==> src/rtl/lfsr_sseg_display.sv <==
// Parametrised Fibonacci LFSR pattern generator with a multiplexed,
// common-anode seven-segment driver, hold control, step-count display
// mode and a raw LFSR observation port.
module lfsr_sseg_display #(
    parameter int WIDTH         = 16,
    parameter     TAPS          = 16'hB400,
    parameter     SEED          = 16'hACE1,
    parameter int NUM_DIGITS    = 4,
    parameter int PRESCALE_BITS = 24,
    parameter int SCAN_BITS     = 16
) (
    input  logic                  clk,
    input  logic                  reset,
    input  logic [2:0]            clkscale,
    input  logic                  dispToggle,
    input  logic                  hold,
    output logic [7:0]            sseg,
    output logic [NUM_DIGITS-1:0] an,
    output logic [WIDTH-1:0]      lfsr_out
);

    localparam int                       DW       = 4 * NUM_DIGITS;
    localparam logic [WIDTH-1:0]         TAP_MASK = WIDTH'(TAPS);
    localparam logic [WIDTH-1:0]         SEED_RAW = WIDTH'(SEED);
    // An all-zero seed would lock the register up, so it is replaced by 1.
    localparam logic [WIDTH-1:0]         SEED_EFF = (SEED_RAW == '0) ? WIDTH'(1) : SEED_RAW;
    localparam logic [PRESCALE_BITS-1:0] PRE_ONES = '1;

    logic [PRESCALE_BITS-1:0] prescaler;
    logic [PRESCALE_BITS-1:0] tick_mask;
    logic                     step_tick;
    logic                     step_en;
    logic [WIDTH-1:0]         lfsr;
    logic [WIDTH-1:0]         lfsr_next;
    logic [DW-1:0]            step_cnt;
    logic [SCAN_BITS-1:0]     scan_cnt;
    logic                     scan_tick;
    logic [2:0]               digit;
    logic [DW-1:0]            disp_val;
    logic [3:0]               nibble;
    logic [6:0]               seg_code;

    assign lfsr_out = lfsr;

    // Step tick: the low (PRESCALE_BITS - clkscale) prescaler bits are all ones.
    always_comb begin
        tick_mask = PRE_ONES >> clkscale;
        step_tick = &(prescaler | ~tick_mask);
        step_en   = step_tick & ~hold;
    end

    // Free-running step prescaler; keeps counting while held.
    always_ff @(posedge clk) begin
        if (reset) begin
            prescaler <= '0;
        end else begin
            prescaler <= prescaler + PRESCALE_BITS'(1);
        end
    end

    // Next LFSR state: shift in tap parity, or reload the seed on lock-up.
    always_comb begin
        if (lfsr == '0) begin
            lfsr_next = SEED_EFF;
        end else begin
            lfsr_next = {lfsr[WIDTH-2:0], ^(lfsr & TAP_MASK)};
        end
    end

    // LFSR and step counter advance together on every qualified step.
    always_ff @(posedge clk) begin
        if (reset) begin
            lfsr     <= SEED_EFF;
            step_cnt <= '0;
        end else if (step_en) begin
            lfsr     <= lfsr_next;
            step_cnt <= step_cnt + DW'(1);
        end
    end

    assign scan_tick = &scan_cnt;

    // Digit refresh: the scan counter wraps and advances the digit index.
    always_ff @(posedge clk) begin
        if (reset) begin
            scan_cnt <= '0;
            digit    <= '0;
        end else begin
            scan_cnt <= scan_cnt + SCAN_BITS'(1);
            if (scan_tick) begin
                digit <= (digit == 3'(NUM_DIGITS - 1)) ? '0 : digit + 3'd1;
            end
        end
    end

    // Select the displayed value and the nibble for the current digit, then decode.
    always_comb begin
        disp_val = dispToggle ? step_cnt : DW'(lfsr);
        nibble   = 4'(disp_val >> {digit, 2'b00});
        case (nibble)
            4'h0:    seg_code = 7'b1000000;
            4'h1:    seg_code = 7'b1111001;
            4'h2:    seg_code = 7'b0100100;
            4'h3:    seg_code = 7'b0110000;
            4'h4:    seg_code = 7'b0011001;
            4'h5:    seg_code = 7'b0010010;
            4'h6:    seg_code = 7'b0000010;
            4'h7:    seg_code = 7'b1111000;
            4'h8:    seg_code = 7'b0000000;
            4'h9:    seg_code = 7'b0010000;
            4'hA:    seg_code = 7'b0001000;
            4'hB:    seg_code = 7'b0000011;
            4'hC:    seg_code = 7'b1000110;
            4'hD:    seg_code = 7'b0100001;
            4'hE:    seg_code = 7'b0000110;
            default: seg_code = 7'b0001110;
        endcase
    end

    // Registered display outputs; dp marks digit 0 in step-count mode.
    always_ff @(posedge clk) begin
        if (reset) begin
            sseg <= 8'hFF;
            an   <= '1;
        end else begin
            sseg <= {~(dispToggle && (digit == 3'd0)), seg_code};
            an   <= ~(NUM_DIGITS'(1) << digit);
        end
    end

endmodule

==> config.mk <==
export PLATFORM = ihp-sg13g2
export DESIGN_NAME = lfsr_sseg_display
export DESIGN_NICKNAME = d
export VERILOG_FILES = /design/src/rtl/lfsr_sseg_display.sv
export SDC_FILE = /design/constraint.sdc
export NUM_CORES = 1
export LEC_CHECK = 0
export CELL_PAD_IN_SITES_DETAIL_PLACEMENT = 1
export CELL_PAD_IN_SITES_GLOBAL_PLACEMENT = 1
export CORE_MARGIN = 22
export CORE_UTILIZATION = 40
export DETAILED_ROUTE_END_ITERATION = 12
export DONT_BUFFER_PORTS = 1
export PLACE_DENSITY_LB_ADDON = 0.1
export SLEW_MARGIN = 5
export SYNTH_ARGS = -nofsm -noshare
export SYNTH_HDL_FRONTEND = slang
export SYNTH_SLANG_ARGS = --single-unit
export TNS_END_PERCENT = 10
==> constraint.sdc <==
create_clock -name clk -period 1.7 [get_ports clk]
set_input_delay 0.255 -clock clk [delete_from_list [all_inputs] [get_ports clk]]
set_output_delay 0.255 -clock clk [all_outputs]
set_load 0.005 [all_outputs]
==> results of run 1 <==
## worst min-delay path by stage
stage,start,to,slack (ns)
2_1_floorplan,prescaler[0],prescaler[0],0.28
3_3_place_gp,scan_cnt[0],scan_cnt[0],0.30
3_5_place_dp,prescaler[0],prescaler[0],0.30
4_1_cts,reset,lfsr_out[4],0.04
5_1_grt,reset,step_cnt[0],0.05
6_report,reset,lfsr_out[4],0.02
## sequential cells by signal, summed over array words and instances, names as in the netlist
register and flops:
sseg 8, lfsr_out 16, digit 3, step_cnt 16
an 4, scan_cnt 16, prescaler 24
## worst max-delay path, delay by kind of cell (launching register included)
family	cells	cell delay [ns]
buffers and inverters	2	0.29
AND/OR/NAND/NOR	3	0.48
multiplexers	2	0.36
flip-flops	1	0.31
## routing by layer
layer | track usage | share of wire | vias to the layer above | wire length [um]
Metal1 | - | - | 1847 | -
Metal2 | 0.137 | 0.53 | 1490 | 7540
Metal3 | 0.0930 | 0.45 | 42 | 6510
Metal4 | 0 | 0.020 | 0 | 291
Metal5 | 0 | 0 | - | 0
## layout make-up
type / count / area, um2 / area share
clock inverter: 9 / 49.0 / 0.00505
inverter: 14 / 76.2 / 0.00786
tie: 87 / 631 / 0.0651
timing repair buffer: 21 / 183 / 0.0189
clock buffer: 17 / 749 / 0.0773
sequential: 87 / 4260 / 0.440
multi-input combinational: 356 / 3740 / 0.386
## per-stage QoR
stage / cell area (um2) / hold WS, ns / std cells / setup WS (ns)
2_1_floorplan: 9060 / 0.281 / 583 / 0.264
3_3_place_gp: 8890 / 0.299 / 565 / 0.138
3_5_place_dp: 8890 / 0.303 / 565 / 0.118
4_1_cts: 9690 / 0.0423 / 591 / 0.100
5_1_grt: 9690 / 0.0453 / 591 / 0.0131
6_report: 9690 / 0.0177 / 591 / 0.139
## cell families (layout without fill, tap and decap cells)
group	Yosys count	in the layout
xor+xnor	45	45
buf+inv	53	61
other cells	1	87
simple gates	242	242
flops	87	87
compound gates	38	38
mux	31	31
## placed cells by master, fill, tap and decap left out, drive strengths merged, types with 6 or more instances in the layout
cell type,Yosys,routed
nand2,50,50
xnor2,24,24
buf,39,38
nand3,24,24
dfrbpq,87,87
mux2,27,27
a21oi,19,19
nand4,19,19
and2,9,9
and4,6,6
inv,14,23
nor4,7,7
o21ai,12,12
nor2b,14,14
xor2,21,21
nor3,26,26
tiehi,1,87
nor2,76,76
## cells in the mapped netlist, drive strengths merged (7+ instances only)
library cell,instances
xnor2,24
nor2b,14
nand2,50
nor2,76
o21ai,12
nor3,26
nor4,7
nand4,19
dfrbpq,87
xor2,21
inv,14
and2,9
buf,39
nand3,24
mux2,27
a21oi,19
## power by group through the flow
| stage | Combinational [W] | Clock, W | Sequential [W] |
|---|---|---|---|
| 2_1_floorplan | 0.0000706 | 0 | 0.00277 |
| 6_report | 0.0000628 | 0.00209 | 0.00275 |
| 4_1_cts | 0.0000600 | 0.00214 | 0.00275 |
| 5_1_grt | 0.0000739 | 0.00222 | 0.00275 |
| 3_3_place_gp | 0.0000582 | 0 | 0.00278 |
| 3_5_place_dp | 0.0000595 | 0 | 0.00278 |
==> impl_metrics.toml, run 1 <==
[cts]
cts_root_buf = "buf_8"
cts.repair.resized = 0
holdBufCountCts = 0
clock_latency_ns = 0.29
clk_pin_slew_worst_paths_ns = 0.03
numClockSinks = 87
clock_path_buffers = 2
cts_tree = "built"
postCtsSetupRepairBufs = 0
cts_buffers = 17
htree_levels = 4

[synth]
synth_cells = 497
synth.distinct_cells = 32
synth_ff_type = "dfrbpq_1"
yosys.area.top_type = "dfrbpq_1"
synthTopCellsByArea = "dfrbpq_1 (51%), nor2_1 (6.5%), mux2_1 (5.8%)"
yosys_warnings = 2
synth_seq_cells = 87
synth_top_area_share = 0.505
syn_area_um2 = 8440
synth_comb_area_leader = "simple AND/OR/NAND/NOR gates"
synth_mux_area_frac = 0.0761
avgSynthCellArea_um2 = 17.0
synthSimpleGateAreaFrac = 0.245
yosysSeqAreaShare = 0.505
synth-xor-area-share = 0.0774
synth-compound-area-share = 0.0449

[power]
power-per-cell-area_nw_per_um2 = 506
ir_worst_vdd_mv = 7.79
switchingPower_w = 0.000719
finalPower_w = 0.00490
switching_share = 0.147
pwr-share-clk = 0.426
seqPwrFrac = 0.561
power.leakage_nw = 689
intPower_w = 0.00418
pwr-share-comb = 0.013

[worst_setup_path]
max_stage_delay_ns = 0.31
cp-start-kind = "register"
crit_path_start = "digit[1]"
path_max_fanout = 8
worstReg2RegStart = "digit[1]"
crit_path_end = "sseg[2]"
r2r-end = "sseg[2]"
r2r_cells = 7
critPathSlowestCell = "dfrbpq_1"
r2r_slack_ns = 0.14
path_class = "reg2reg"
critPathArrivalTime_ns = 1.73
crit_chain = "buf_1 > mux4_1 > mux2_1 > inv_1 > nor3_1 > nand4_1 > nand3_1"
required_ns = 1.87
worst_setup_path_end_kind = "register"

[worst_hold_path]
holdPathStages = 1
hp-class = "in2reg"

[floorplanning]
row_count = 38
coreArea_um2 = 20800
fp.dieArea_um2 = 35800
dieWidth_um = 189
nWellTaps = 0
initial_core_util = 0.405
die_y_um = 189
io_pins = 35

[sta]
fin_crit_ns = 1.56
drv_fanout = 1
slew_headroom = 0.854
skew_ns = 0.00241
finalHoldViolations = 0
finalCritPeriodShare = 0.918
max_freq_ghz = 0.641
rsz0062_at_grt = "false"
drv_slew = 0
setup_violations = 0
worst_slew_pin_slew_ns = 0.365
fin_tns_setup_ns = 0

[outcome]
status = "complete, but fails checks"
violations = "fanout limit"

[layout]
post-route-util = 0.466
nets = 591
layout-drive-gt1-share = 0.0423
area_growth_pct = 14.9
num_antenna_cells = 0
fillCellCount = 1402

[grt]
track_usage = 0.0563
antenna_found_initial = 0
grt_pass1_vias = 3657
gr-total-overflow = 0
grt_max_degree = 92
grt_pass1_wl_mm = 23.5

[drt]
drt-total-wl_mm = 14.3
drtAntennaViolNets = 0
drc = 0
routed_via_density = 5.72
first_iter_violations = 121
num_vias = 3379
wl_per_cell_um = 24.3
first_pass_iters = 4

[job]
drv_cap = 0

[place]
dp_hpwl_mm = 10.5
gp_routability_congestion = 0.521
io_buffers = 0
No activity file was read; power rests on OpenSTA's default activity.
==> run 2, diff against run 1 <==
--- a/config.mk
+++ b/config.mk
@@ -9,6 +9,7 @@
 export CELL_PAD_IN_SITES_GLOBAL_PLACEMENT = 1
 export CORE_MARGIN = 22
 export CORE_UTILIZATION = 40
+export CTS_BUF_LIST = sg13g2_buf_4
 export DETAILED_ROUTE_END_ITERATION = 12
 export DONT_BUFFER_PORTS = 1
 export PLACE_DENSITY_LB_ADDON = 0.1
==> run 2 against run 1 <==
Against the previous run:
- the flow still finishes with violations (fanout limit)
- flip-flop and latch count unchanged
- worst setup slack worse by 0.026 ns
- sequential share of layout area up 2.4 points
- final area down 5.2%
- global-route usage about the same
- critical path depth unchanged
- first-iteration DRC count up 5.0%
==> impl_metrics.toml, run 2 (synthesis gave the netlist of run 1 again) <==
[power]
pwr-share-comb = 0.017
power.leakage_nw = 704
seqPwrFrac = 0.747
ir_worst_vdd_mv = 3.79
switchingPower_w = 0.000537
switching_share = 0.147
pwr-share-clk = 0.236
power-per-cell-area_nw_per_um2 = 399
intPower_w = 0.00313

[sta]
slew_headroom = 0.852
finalCritPeriodShare = 0.934
fin_tns_setup_ns = 0
setup_violations = 0
drv_fanout = 1
drv_slew = 0
rsz0062_at_grt = "false"
max_freq_ghz = 0.630
fin_crit_ns = 1.59
skew_ns = 0.00910
worst_slew_pin_slew_ns = 0.370
finalHoldViolations = 0

[worst_hold_path]
hp-class = "in2reg"

[floorplanning]
io_pins = 35
initial_core_util = 0.405
coreArea_um2 = 20800
dieWidth_um = 189
fp.dieArea_um2 = 35800
row_count = 38
die_y_um = 189
nWellTaps = 0

[cts]
cts_buffers = 17
clk_pin_slew_worst_paths_ns = 0.05
clock_path_buffers = 2
cts_tree = "built"
htree_levels = 4
clock_latency_ns = 0.30
holdBufCountCts = 0
numClockSinks = 87
cts_root_buf = "buf_4"

[layout]
post-route-util = 0.441
nets = 591
most-common-layout-cells = "dfrbpq_1 (87), tiehi (87), nor2_1 (76), nand2_1 (50), mux2_1 (27)"
fillCellCount = 1436
largest_register = "prescaler"
layout-drive-gt1-share = 0.0406
num_antenna_cells = 0
area_growth_pct = 8.90
largest_reg_flops = 24

[grt]
antenna_found_initial = 0
grt_max_degree = 92
grt_pass1_wl_mm = 23.4
track_usage = 0.0559
grt_pass1_vias = 3687
gr-total-overflow = 0

[drt]
num_vias = 3356
first_iter_violations = 127
wl_per_cell_um = 24.2
routed_via_density = 5.68
drtAntennaViolNets = 0
route.metal4.wl_um = 156
wl_metal2_mm = 7.60
first_pass_iters = 4
drt-total-wl_mm = 14.3
routed-wl-metal3_mm = 6.56
drc = 0

[worst_setup_path]
path_max_fanout = 8
path_class = "reg2reg"
required_ns = 1.87
cp-start-kind = "register"
critPathArrivalTime_ns = 1.76
worst_setup_path_end_kind = "register"

[place]
io_buffers = 0
gp_routability_congestion = 0.521
dp_hpwl_mm = 10.5

[outcome]
violations = "fanout limit"
status = "complete, but fails checks"

[job]
drv_cap = 0
-- run 2: power by group through the flow --
stage	Clock [W]	Combinational [W]	Sequential, W
2_1_floorplan	0	0.0000706	0.00277
3_3_place_gp	0	0.0000582	0.00278
3_5_place_dp	0	0.0000595	0.00278
4_1_cts	0.000906	0.0000599	0.00274
5_1_grt	0.000982	0.0000740	0.00273
6_report	0.000865	0.0000629	0.00274
-- run 2: final timing paths --
path | from | to | slack [ns] | cells after the start
worst max-delay path | digit[1] | sseg[2] | 0.11 | 7
worst min-delay path | reset | lfsr_out[4] | 0.02 | 1
worst max register to register | digit[1] | sseg[2] | 0.11 | 7
worst min register to register | prescaler[0] | prescaler[0] | 0.31 | 1
-- run 2: repair_timing --
action                     in CTS  in global routing
setup buffers                   0                  0
setup endpoints to repair       0                  1
gates resized for setup         0                  1
-- run 2: worst max-delay path, stage by stage (launching register included) --
cell and delay [ns]:
dfrbpq_1 0.32, buf_1 0.17, mux4_1 0.18, mux2_1 0.18, inv_1 0.12, nor3_1 0.25
nand4_1 0.16, nand3_1 0.07
-- run 2: area by class of cell --
type                            count  area (um2)  area share
Clock inverter                      9        49.0     0.00533
Inverter                           14        76.2     0.00829
Clock buffer                       17         247      0.0269
Timing Repair Buffer               21         181      0.0197
Tie cell                           87         631      0.0687
Sequential cell                    87        4260       0.464
Multi-Input combinational cell    356        3740       0.407
-- run 2: per-layer routing --
layer   vias to the layer above  track usage  part of all wire
Metal1                     1844            -                 -
Metal2                     1488        0.135              0.53
Metal3                       24       0.0932              0.46
Metal4                        0            0             0.011
Metal5                        -            0                 0
-- run 2: stage by stage --
step           total power [W]  setup WS [ns]  instances  area, um2  hold slack [ns]
6_report               0.00367          0.113        591       9190           0.0161
5_1_grt                0.00379        0.00414        591       9190           0.0297
4_1_cts                0.00370         0.0995        591       9190           0.0384
3_5_place_dp           0.00284          0.118        565       8890            0.303
3_3_place_gp           0.00283          0.138        565       8890            0.299
2_1_floorplan          0.00284          0.264        583       9060            0.281
==> run 3, diff against run 2 <==
--- a/config.mk
+++ b/config.mk
@@ -5,13 +5,16 @@
 export SDC_FILE = /design/constraint.sdc
 export NUM_CORES = 1
 export LEC_CHECK = 0
+export ABC_AREA = 1
 export CELL_PAD_IN_SITES_DETAIL_PLACEMENT = 1
 export CELL_PAD_IN_SITES_GLOBAL_PLACEMENT = 1
 export CORE_MARGIN = 22
 export CORE_UTILIZATION = 40
 export CTS_BUF_LIST = sg13g2_buf_4
+export CTS_CLUSTER_SIZE = 7
 export DETAILED_ROUTE_END_ITERATION = 12
 export DONT_BUFFER_PORTS = 1
+export MAX_ROUTING_LAYER = Metal4
 export PLACE_DENSITY_LB_ADDON = 0.1
 export SLEW_MARGIN = 5
 export SYNTH_ARGS = -nofsm -noshare
==> run 3 against run 2 <==
Against the previous run:
- the flow still finishes with violations (fanout limit)
- area after synthesis shrank 3.6%
- die area shrank 2.8%
- clock skew decreased by 0.0027 ns
- sequential power about the same
- clock-buffer cell count unchanged
- register-to-register slack lost 0.06 ns
- via count increased by 8.1%
- worst setup slack got worse by 0.058 ns
- largest cell class unchanged
- largest power group unchanged
==> impl_metrics.toml, run 3 <==
[outcome]
status = "complete, but fails checks"
violations = "fanout limit"

[sta]
drv_slew = 0
whs_ns = 0.0181
fin_crit_ns = 1.65
skew_ns = 0.00643
finalCritPeriodShare = 0.968
slew_headroom = 0.893
drv_fanout = 1
rsz0062_at_grt = "true"
finalHoldViolations = 0
worst_slew_pin_slew_ns = 0.269
max_freq_ghz = 0.608
setup_violations = 0

[synth]
avgSynthCellArea_um2 = 15.3
yosysSeqAreaShare = 0.524
synth.distinct_cells = 31
synth_top_area_share = 0.524
synth_common_cells = "nand2_1 (94), dfrbpq_1 (87), nor2_1 (69)"
synth_seq_cells = 87
syn_area_um2 = 8130
synthTopCellsByArea = "dfrbpq_1 (52%), nand2_1 (8.4%), nor2_1 (6.2%)"
yosys_warnings = 2
yosys.area.top_type = "dfrbpq_1"
synth_most_common_cell = "nand2_1"
synth_cells = 533
synth_ff_type = "dfrbpq_1"

[layout]
largest_register = "prescaler"
nets = 683
final_common_cell = "tiehi"
fillCellCount = 1437
area_growth_pct = 16.5
num_antenna_cells = 0
multi_input_area_um2 = 3370
largest_reg_flops = 24
regArea_um2 = 4270
layout-drive-gt1-share = 0.135
most-common-layout-cells = "tiehi (87), dfrbpq_1 (82), nand2_1 (81), nor2_1 (66), inv_1 (60)"
finalNonFillerCells = 683

[grt]
gr-total-overflow = 0
use_metal2 = 0.153
track_usage = 0.0844
use_metal4 = 0
grt_max_degree = 71
grt_pass1_wl_mm = 24.4
gr-usage-metal3 = 0.0961
grt_most_used_layer = "Metal2"
grt_pass1_vias = 3941
antenna_found_initial = 0

[drt]
first_pass_iters = 5
wl_per_cell_um = 22.3
drc = 0
routed_via_density = 5.31
first_iter_violations = 99
drt-total-wl_mm = 15.3
drtAntennaViolNets = 0
num_vias = 3627

[worst_setup_path]
crit_chain = "inv_1 > nor3_2 > nand3_1 > nor3_2 > nand3_1 > nor3_2 > nand3_1 > nor2_2 > nand2_2 > nor2b_2 > buf_8 > buf_8 > nand2_1 > a21oi_2"
worst-path-buf-inv = 3
worst_setup_path_end_kind = "register"
critPathSlowestCell = "dfrbpq_2"
critical-path-top-delay-family = "simple AND/OR/NAND/NOR gates"
crit_path_start = "prescaler[2]"
path_max_fanout = 8
critPathArrivalTime_ns = 1.82
max_stage_delay_ns = 0.20
worstReg2RegStart = "prescaler[2]"
cp-start-kind = "register"
path_class = "reg2reg"
required_ns = 1.87

[cts]
clk_pin_slew_worst_paths_ns = 0.05
cts_root_buf = "buf_4"
cts_tree = "built"
clock_path_buffers = 2
clock_latency_ns = 0.29
cts_buffers = 17
numClockSinks = 87
htree_levels = 4

[floorplanning]
io_pins = 35
row_count = 37
fp.dieArea_um2 = 34800
coreArea_um2 = 19900
nWellTaps = 0
die_y_um = 187
dieWidth_um = 187
initial_core_util = 0.409

[job]
drv_cap = 0

[place]
io_buffers = 0
numPlacedInstances = 632
dp_hpwl_mm = 10.9
gp_routability_congestion = 0.622

[power]
switchingPower_w = 0.000550
power.leakage_nw = 612
pwr-share-comb = 0.023
power-per-cell-area_nw_per_um2 = 390
switching_share = 0.149
ir_worst_vdd_mv = 8.78
intPower_w = 0.00314
pwr-share-clk = 0.234
seqPwrFrac = 0.744

[worst_hold_path]
hp-class = "in2reg"
hp-start = "reset"
==> run 3: cell count changes after synthesis, sizes merged, moves of 12 or more <==
cell | before | now
nand2 | 50 | 104
inv | 14 | 52
mux2 | 27 | 0
a21oi | 19 | 42
nor3 | 26 | 48
xor2 | 21 | 5
xnor2 | 24 | 9
nand4 | 19 | 6
buf | 39 | 27
==> run 3: cells by family (layout without fill, tap and decap cells) <==
kind of cell	after synthesis	after routing	synth area share
AOI/OAI and AO/OA	77	77	0.0898
xor gates and xnor gates	14	14	0.0250
buffers and inverters	79	143	0.0743
DFF	87	87	0.524
other	1	87	0.000892
and+or+nand+nor	275	275	0.286
==> run 3: path summary, 6_finish.rpt <==
path / cells past startpoint / slack, ns / endpoint
max: 14 / 0.05 / lfsr_out[4]
max reg2reg: 14 / 0.05 / lfsr_out[4]
min reg2reg: 1 / 0.28 / prescaler[0]
min: 1 / 0.02 / lfsr_out[14]
==> run 3: layout make-up <==
class | instances | share of cell area
Sequential cell | 87 | 0.451
Multi-Input combinational cell | 366 | 0.356
Tie cell | 87 | 0.0666
Timing Repair Buffer | 65 | 0.0655
Inverter | 52 | 0.0301
Clock buffer | 17 | 0.0260
Clock inverter | 9 | 0.00517
==> run 3: timing repair <==
action / 4_1_cts / 5_1_grt
pin swaps: 0 / 9
hold endpoints to repair: 0 / 2
hold buffers: 0 / 1
gates resized for setup: 5 / 41
endpoints found under the setup margin: 6 / 45
setup buffers: 0 / 25
==> run 3: worst register-to-register path, stage delays in order, from the launching register on <==
cell and delay [ns]:
dfrbpq_2 0.20, inv_1 0.04, nor3_2 0.10, nand3_1 0.12, nor3_2 0.12, nand3_1 0.10
nor3_2 0.12, nand3_1 0.15, nor2_2 0.10, nand2_2 0.06, nor2b_2 0.10, buf_8 0.11
buf_8 0.08, nand2_1 0.06, a21oi_2 0.06
==> run 3: through the flow <==
| stage | setup WS [ns] | utilization | power (W) | TNS, ns | cell area [um2] |
|---|---|---|---|---|---|
| finish | 0.0547 | 0.477 | 0.00369 | 0 | 9480 |
| global route | -0.0861 | 0.477 | 0.00382 | -1.74 | 9480 |
| CTS | 0.00153 | 0.459 | 0.00372 | 0 | 9120 |
| detailed placement | -0.0385 | 0.443 | 0.00286 | -0.122 | 8800 |
| global placement | -0.00100 | 0.443 | 0.00286 | -0.00100 | 8800 |
| floorplan | 0.140 | - | 0.00285 | 0 | 8760 |
==> run 3: power by group through the flow <==
stage	registers (W)	logic [W]	clock network, W
final	0.00275	0.0000833	0.000863
after floorplan	0.00278	0.0000741	0
after detailed placement	0.00278	0.0000758	0
after CTS	0.00274	0.0000763	0.000898
after global routing	0.00274	0.0000993	0.000979
after global placement	0.00278	0.0000745	0
==> run 3: routing by layer <==
metal	vias up	wire length (um)
Metal2	1607	8860
Metal3	19	6320
Metal1	2001	-
Metal5	-	0
Metal4	0	74
